[src/rtl/vga_receiver.sv]
// VGA timing receiver: recovers active-area pixel coordinates from sync/blank inputs,
// measures line and frame length, and locks after consecutive good frames.
module vga_receiver #(
    parameter int unsigned H_TOTAL     = 800,
    parameter int unsigned V_TOTAL     = 525,
    parameter int unsigned H_ACTIVE    = 640,
    parameter int unsigned LOCK_FRAMES = 2
) (
    input  logic       clock,
    input  logic       reset,
    input  logic       hsync,
    input  logic       vsync,
    input  logic       blank,
    input  logic [7:0] color_in,
    input  logic       err_clear,
    output logic [9:0] pixel_x,
    output logic [9:0] pixel_y,
    output logic [7:0] pixel_color,
    output logic       pixel_valid,
    output logic       frame_start,
    output logic [9:0] h_total_meas,
    output logic [9:0] v_total_meas,
    output logic       locked,
    output logic       h_err,
    output logic       v_err,
    output logic       w_err
);
    localparam logic [9:0] CntMax  = 10'd1023;
    localparam logic [9:0] HTotal  = 10'(H_TOTAL);
    localparam logic [9:0] VTotal  = 10'(V_TOTAL);
    localparam logic [9:0] HActive = 10'(H_ACTIVE);

    typedef enum logic [1:0] {StSearch, StMeasure, StLocked} state_t;
    state_t state;

    logic       hs_s1, vs_s1, bl_s1, hs_s2, vs_s2, bl_s2;
    logic [7:0] col_s1;
    logic [9:0] h_count, v_count, run_len;
    logic       first_line, first_frame, frame_bad;
    logic [7:0] good_cnt;

    logic       line_b, frame_b, bl_fall, h_sat;
    logic [9:0] h_meas, v_meas, px_next, py_next;
    logic       h_mis, v_mis, w_mis, any_mis;

    always_comb begin
        line_b  = hs_s2 & ~hs_s1;
        frame_b = vs_s2 & ~vs_s1;
        bl_fall = bl_s2 & ~bl_s1;
        h_sat   = (h_count == CntMax);
        h_meas  = h_sat ? CntMax : h_count + 10'd1;
        // A line boundary coinciding with the frame boundary belongs to the ending frame.
        v_meas  = (line_b && v_count != CntMax) ? v_count + 10'd1 : v_count;
        h_mis   = line_b & ~first_line & (h_meas != HTotal);
        v_mis   = frame_b & ~first_frame & (v_meas != VTotal);
        w_mis   = bl_fall & ~first_line & (run_len != HActive);
        any_mis = h_mis | v_mis | w_mis;

        px_next = pixel_x;
        if (bl_s1) begin
            if (!bl_s2) px_next = '0;
            else if (pixel_x != CntMax) px_next = pixel_x + 10'd1;
        end
        py_next = pixel_y;
        if (frame_b) py_next = '0;
        else if (bl_fall && pixel_y != CntMax) py_next = pixel_y + 10'd1;
    end

    always_ff @(posedge clock or posedge reset) begin
        if (reset) begin
            {hs_s1, vs_s1, bl_s1, hs_s2, vs_s2, bl_s2} <= '0;
            col_s1       <= '0;
            h_count      <= '0;
            v_count      <= '0;
            run_len      <= '0;
            first_line   <= 1'b1;
            first_frame  <= 1'b1;
            frame_bad    <= 1'b0;
            pixel_x      <= '0;
            pixel_y      <= '0;
            pixel_color  <= '0;
            pixel_valid  <= 1'b0;
            frame_start  <= 1'b0;
            h_total_meas <= '0;
            v_total_meas <= '0;
            h_err        <= 1'b0;
            v_err        <= 1'b0;
            w_err        <= 1'b0;
        end else begin
            hs_s1  <= hsync;
            vs_s1  <= vsync;
            bl_s1  <= blank;
            col_s1 <= color_in;
            hs_s2  <= hs_s1;
            vs_s2  <= vs_s1;
            bl_s2  <= bl_s1;

            if (line_b) h_count <= '0;
            else if (!h_sat) h_count <= h_count + 10'd1;

            if (line_b) begin
                h_total_meas <= h_meas;
                first_line   <= 1'b0;
            end

            if (frame_b) begin
                v_total_meas <= v_meas;
                v_count      <= '0;
                first_frame  <= 1'b0;
            end else if (line_b && v_count != CntMax) begin
                v_count <= v_count + 10'd1;
            end

            if (bl_s1) begin
                if (!bl_s2) run_len <= 10'd1;
                else if (run_len != CntMax) run_len <= run_len + 10'd1;
            end

            if (frame_b) frame_bad <= 1'b0;
            else if (any_mis) frame_bad <= 1'b1;

            pixel_valid <= bl_s1;
            pixel_color <= col_s1;
            pixel_x     <= px_next;
            pixel_y     <= py_next;
            frame_start <= bl_s1 & (px_next == '0) & (py_next == '0);

            // A new error in the same cycle as err_clear keeps the flag set.
            h_err <= h_mis | (h_err & ~err_clear);
            v_err <= v_mis | (v_err & ~err_clear);
            w_err <= w_mis | (w_err & ~err_clear);
        end
    end

    always_ff @(posedge clock or posedge reset) begin
        if (reset) begin
            state    <= StSearch;
            good_cnt <= '0;
            locked   <= 1'b0;
        end else begin
            unique case (state)
                StSearch: begin
                    if (frame_b) begin
                        state    <= StMeasure;
                        good_cnt <= '0;
                    end
                end
                StMeasure: begin
                    if (h_sat) begin
                        state    <= StSearch;
                        good_cnt <= '0;
                    end else if (frame_b) begin
                        if (frame_bad || any_mis) begin
                            good_cnt <= '0;
                        end else if ({24'd0, good_cnt} + 32'd1 >= LOCK_FRAMES) begin
                            state    <= StLocked;
                            locked   <= 1'b1;
                            good_cnt <= '0;
                        end else begin
                            good_cnt <= good_cnt + 8'd1;
                        end
                    end
                end
                StLocked: begin
                    if (h_sat) begin
                        state    <= StSearch;
                        locked   <= 1'b0;
                        good_cnt <= '0;
                    end else if (any_mis) begin
                        state    <= StMeasure;
                        locked   <= 1'b0;
                        good_cnt <= '0;
                    end
                end
                default: begin
                    state    <= StSearch;
                    locked   <= 1'b0;
                    good_cnt <= '0;
                end
            endcase
        end
    end

endmodule

[config.mk]
export PLATFORM = asap7
export DESIGN_NAME = vga_receiver
export DESIGN_NICKNAME = d
export VERILOG_FILES = /design/src/rtl/vga_receiver.sv
export SDC_FILE = /design/constraint.sdc
export NUM_CORES = 1
export LEC_CHECK = 0
export BUFFER_PORTS_ARGS = -buffer_cell BUFx3_ASAP7_75t_R
export CAP_MARGIN = 25
export CORE_ASPECT_RATIO = 1.2
export CORE_UTILIZATION = 45
export CORNER = WC
export DETAILED_ROUTE_END_ITERATION = 7
export GPL_ROUTABILITY_DRIVEN = 0
export PLACE_DENSITY = 0.65
export SLEW_MARGIN = 5
export SYNTH_ARGS = -nofsm -noshare
export SYNTH_HDL_FRONTEND = slang
export SYNTH_SLANG_ARGS = --single-unit
[constraint.sdc]
# times in ps, capacitances in fF
create_clock -name clock -period 810 [get_ports clock]
set_input_delay 81 -clock clock [delete_from_list [all_inputs] [get_ports clock]]
set_output_delay 81 -clock clock [all_outputs]
set_load 1 [all_outputs]
==> results of run 1 <==
## metrics by stage
step / utilization / setup WS, ps / total power [mW]
6_report: 0.5657 / 199.7 / 0.2222
5_1_grt: 0.5657 / 182.0 / 0.2306
4_1_cts: 0.5633 / 201.4 / 0.2238
3_5_place_dp: 0.5424 / 210.4 / 0.1544
3_3_place_gp: 0.5424 / 220.5 / 0.1538
2_1_floorplan: - / 98.78 / 0.1416
## metal layers
metal  wire length [µm]  up-vias  GRT usage  share of wire
M7                    0        -          0              0
M6                    0        0          0              0
M5                   46        0    0.02502          0.037
M4                   74       58    0.02177          0.060
M3                  633      167     0.1492           0.52
M2                  472     2631     0.1596           0.38
M1                    -     1806          -              -
## synthesized netlist by cell type (all sizes together)
| cell type | instances |
|---|---|
| TIEHI | 1 |
| OAI21 | 16 |
| AND5 | 3 |
| BUF | 16 |
| OA211 | 5 |
| OR2 | 12 |
| AOI211 | 1 |
| OA21 | 25 |
| INV | 84 |
| NAND3 | 1 |
| DFFASRHQN | 103 |
| AND2 | 34 |
| AOI22 | 2 |
| AOI21 | 6 |
| OR5 | 5 |
| NOR3 | 3 |
| OA31 | 1 |
| OR3 | 31 |
| AND4 | 9 |
| AO21 | 32 |
| XNOR2 | 9 |
| NOR2 | 17 |
| NAND2 | 16 |
| AND3 | 20 |
| OAI22 | 1 |
| OR4 | 11 |
| XOR2 | 6 |
## final timing paths
path                             from        endpoint  slack (ps)  depth (start not counted)
hold reg to reg             col_s1[0]  pixel_color[0]          63                          1
setup / recovery           h_count[0]     good_cnt[0]         200                          8
max in group asynchronous       reset      pixel_x[4]         561                          3
min in group clock          err_clear           w_err          19                          3
setup reg to reg           h_count[0]     good_cnt[0]         200                          8
hold / removal                  reset  pixel_color[1]          17                          2
## cells by family after synthesis
logic type | after synthesis
AND/OR/NAND/NOR | 162
flip-flops | 103
buffers and inverters | 100
AO/OA/AOI/OAI | 89
XOR/XNOR | 15
other | 1
## cell type report
type / instances / area share
inverter: 84 / 0.04340
multi-input combinational: 266 / 0.3105
clock buffer: 15 / 0.02095
clock inverter: 1 / 0.001005
tap: 100 / 0.03351
sequential: 103 / 0.4487
timing repair buffer: 94 / 0.09015
tie: 103 / 0.05178
## registers in the layout, indices dropped and copies added (netlist names), 8 cells and up
name          cells
h_count          10
h_total_meas     10
pixel_x          10
pixel_y          10
run_len          10
v_count          10
v_total_meas     10
col_s1            8
pixel_color       8
## critical path, stage by stage, from the launching register on
cell	delay, ps
DFFASRHQNx1	129
OR4x1	89
OR3x1	70
OR3x1	67
INVx1	25
AND3x1	87
OR3x1	44
AND4x1	44
AO21x2	25
## report_power, final
part | switching [mW] | internal [mW]
Sequential | 0.00906 | 0.0952
Combinational | 0.0229 | 0.0251
Clock | 0.0365 | 0.0326
==> flow_summary.toml, run 1 <==
[outcome]
status = "complete, no violations"

[clock_network]
cts_inserted_buffers = 9
clk_pin_slew_ps = 43
cts_root_buf = "BUFx4"
clk_latency_ps = 97
clkSinkCount = 103
ctsResizeCount = 0
cts_setup_buffers = 0
h-tree-depth = 3
holdBufCountCts = 18
clockBufferDepth = 2
cts_tree = "done"

[detailed_routing]
routed_wl_mm = 1.227
vias = 4662
drt_iter0_drc = 137
drc = 0
ant_nets = 0
avgRoutedWirePerCell_um = 1.602
dr.pass1.iters = 3
routed_via_density = 6.086

[cells_and_area]
stdcell_count = 766
drive_gt1_frac = 0.3153
final_cell_mix = "103 x DFFASRHQNx1, 103 x TIEHIx1, 80 x INVx1"
final_area_um2 = 87.01
ff_latch_area_um2 = 39.05
antenna_cells = 0
n_fill_cell = 852
nets = 675
syn2layout_area_growth_pct = 22.47
multi_input_area_um2 = 27.02

[sta]
rsz0062_at_grt = "false"
post-route-period-util = 0.7535
holdWs_ps = 17.15
drv_slew = 0
maxSlewHeadroom = 0.1473
layout_min_cycle_time_ps = 610.3
tns_ps = 0
hold_viol = 0
tightest_slew_ps = 272.9
fmax_ghz = 1.639
setup_viol = 0
skew_ps = 7.309

[synth]
yosys.area_share.simple = 0.2142
syn_area_um2 = 71.05
synth_seq_cells = 103
netlist.area_leader.share = 0.5496
synthTopCellsByArea = "DFFASRHQNx1 55%, INVx1 5.0%, AND2x2 4.2%, OR3x1 3.8%, OA21x2 3.6%"
synth_warnings = 1
synth_comb_area_leader = "simple AND/OR/NAND/NOR gates"
syn_inst = 470
synth-xor-area-share = 0.03407
synth_top_area_cell = "DFFASRHQNx1"
ys_types = 35
yosys.area_share.adder = 0
ys_seq_area_frac = 0.5496
synth_compound_area_frac = 0.1320
syn_area_per_cell_um2 = 0.1512

[floorplanning]
ios = 68
rows = 50
initial_core_util = 0.4619
core_area_um2 = 153.8
die_y_um = 15.76
die_area_um2 = 212.3
die-width_um = 13.47

[worst_setup_path]
crit_path_start_kind = "flip-flop"
worstPathMaxFanout = 12
critPathRequiredTime_ps = 878
arrival_ps = 678
crit_type = "flip-flop to flip-flop"
end_kind = "flip-flop"

[global_routing]
grt_overflow = 0
grt_util_all_layers = 0.07253
grt_pass1_vias = 4409
grt_first_pass_wirelength_mm = 2.001
grt_max_degree = 67

[placement]
postPlaceCellArea_um2 = 83.43
hpwl_um = 867.1
port_buffers = 67
numPlacedInstances = 727

[hold_path]
holdCritPathClass = "input port to asynchronous set/reset pin"

[pwr]
power.density_mw_per_mm2 = 2554
p_leak_nw = 887.0
peakVddDrop_v = 0.0007988

[flow_run]
max_cap_viol_count = 0
Power figures use the tool's default switching activity.
==> inputs of run 2 (changes only) <==
==> constraint.sdc (replaced) <==
# times in ps, capacitances in fF
create_clock -name clock -period 585 [get_ports clock]
set_input_delay 58.5 -clock clock [delete_from_list [all_inputs] [get_ports clock]]
set_output_delay 58.5 -clock clock [all_outputs]
set_load 1 [all_outputs]
==> run 2 against run 1 <==
Worst hold slack better by 1.1 ps. Clock-buffer cell count shrank 4. Non-clock buffer count rose by 30. Combinational power grew 49%. Sequential power rose by 38%. First-iteration DRC count down 46%. Core utilization is 1.5 points higher. Global-route usage is 0.40 points higher. Cell count rose by 3.9%. Critical path depth is the same. Critical endpoint unchanged. Largest cell class unchanged. Highest routed layer unchanged.
==> flow_summary.toml, run 2 (synthesis results as in run 1) <==
[cells_and_area]
n_fill_cell = 837
final_area_um2 = 89.29
ff_latch_area_um2 = 39.05
drive_gt1_frac = 0.3448
antenna_cells = 0
syn2layout_area_growth_pct = 25.67
final_cell_mix = "103 x DFFASRHQNx1, 103 x TIEHIx1, 80 x INVx1"
multi_input_area_um2 = 27.02
final_core_util = 0.5805
nets = 705

[worst_setup_path]
slowest_delay_ps = 121
path_buf_inv = 0
crit_family = "simple AND/OR/NAND/NOR gates"
crit_path_start_kind = "flip-flop"
rr_startpoint = "v_count[2]"
end_kind = "flip-flop"
rrSetupSlack_ps = 27
r2r-end = "good_cnt[0]"
worstPathMaxFanout = 5
worst_path_max_delay_cell = "DFFASRHQNx1"
r2r_cells = 8
path_cells = "OR4x1 -> OR2x2 -> OAI22x1 -> AND4x1 -> AO21x1 -> AND3x1 -> AND4x1 -> AO21x2"
cp_common_cell = "AND4x1"
crit_type = "flip-flop to flip-flop"
critPathRequiredTime_ps = 655
arrival_ps = 628

[sta]
tightest_slew_ps = 209.9
tns_ps = 0
fmax_ghz = 1.792
fin_ws_ps = 27.02
layout_min_cycle_time_ps = 558.0
hold_viol = 0
rsz0062_at_grt = "false"
skew_ps = 8.110
drv_slew = 0
holdWs_ps = 18.27
maxSlewHeadroom = 0.3441
post-route-period-util = 0.9538
setup_viol = 0

[floorplanning]
die_area_um2 = 212.3
die-width_um = 13.47
rows = 50
die_y_um = 15.76
ios = 68
core_area_um2 = 153.8
initial_core_util = 0.4619

[outcome]
status = "complete, no violations"

[clock_network]
h-tree-depth = 3
clockBufferDepth = 2
clkSinkCount = 103
clk_latency_ps = 99
cts_inserted_buffers = 9
cts_tree = "done"
cts_root_buf = "BUFx4"
ctsResizeCount = 0
clk_pin_slew_ps = 46

[detailed_routing]
wl_m4_um = 96
m2_length_um = 478
ant_nets = 0
routed_via_density = 6.083
avgRoutedWirePerCell_um = 1.602
wl_m3_um = 656
drt_iter0_drc = 74
dr.pass1.iters = 4
vias = 4842
routed_wl_mm = 1.275
drc = 0

[flow_run]
max_cap_viol_count = 0

[pwr]
p_leak_nw = 918.7
peakVddDrop_v = 0.001100
power.density_mw_per_mm2 = 3432

[placement]
port_buffers = 67
hpwl_um = 918.4
place_ws_ps = 40.32
postPlaceCellArea_um2 = 84.70

[global_routing]
grt_overflow = 0
grt_util_all_layers = 0.07649
grt_max_degree = 58
grt_first_pass_wirelength_mm = 2.091
grt_pass1_vias = 4632

[hold_path]
holdCritPathClass = "input port to asynchronous set/reset pin"
==> run 2: final cells by class <==
type,count,share of cell area
tap,100,0.03266
multi-input combinational,266,0.3026
clock buffer,11,0.01453
timing repair buffer,124,0.1127
sequential,103,0.4373
inverter,84,0.04229
tie,103,0.05046
clock inverter,5,0.007511
==> run 2: through the flow <==
step           cells  total power [mW]
2_1_floorplan    572            0.1955
3_3_place_gp     744            0.2149
3_5_place_dp     744            0.2158
4_1_cts          793            0.3086
5_1_grt          796            0.3189
6_report         796            0.3064
==> run 2: what timing repair did <==
item	in CTS	in global routing
endpoints found under the hold margin	40	3
setup buffers	0	0
setup endpoints to repair	0	0
hold buffers	33	3
==> run 2: tightest hold or removal path, cell delays in order <==
cell	delay, ps
BUFx2	23
BUFx3	27
INVx4	66
==> run 2: worst max-delay path by stage <==
stage	startpoint	endpoint	cells past startpoint
3_5_place_dp	v_count[2]	good_cnt[0]	8
3_3_place_gp	v_count[2]	good_cnt[0]	8
6_report	v_count[2]	good_cnt[0]	8
4_1_cts	v_count[2]	good_cnt[0]	8
5_1_grt	v_count[2]	good_cnt[0]	8
2_1_floorplan	h_count[0]	h_total_meas[3]	8
==> run 2: metal layers <==
metal,global-route usage,vias to the layer above,share of wire
M7,0,-,0
M6,0,0,0
M5,0.02600,0,0.035
M4,0.02499,49,0.075
M3,0.1583,203,0.51
M2,0.1658,2723,0.37
M1,-,1867,-
==> run 2: power by group <==
part | switching, mW | internal [mW]
clock network | 0.0554 | 0.0357
logic | 0.0349 | 0.0370
registers | 0.0108 | 0.132
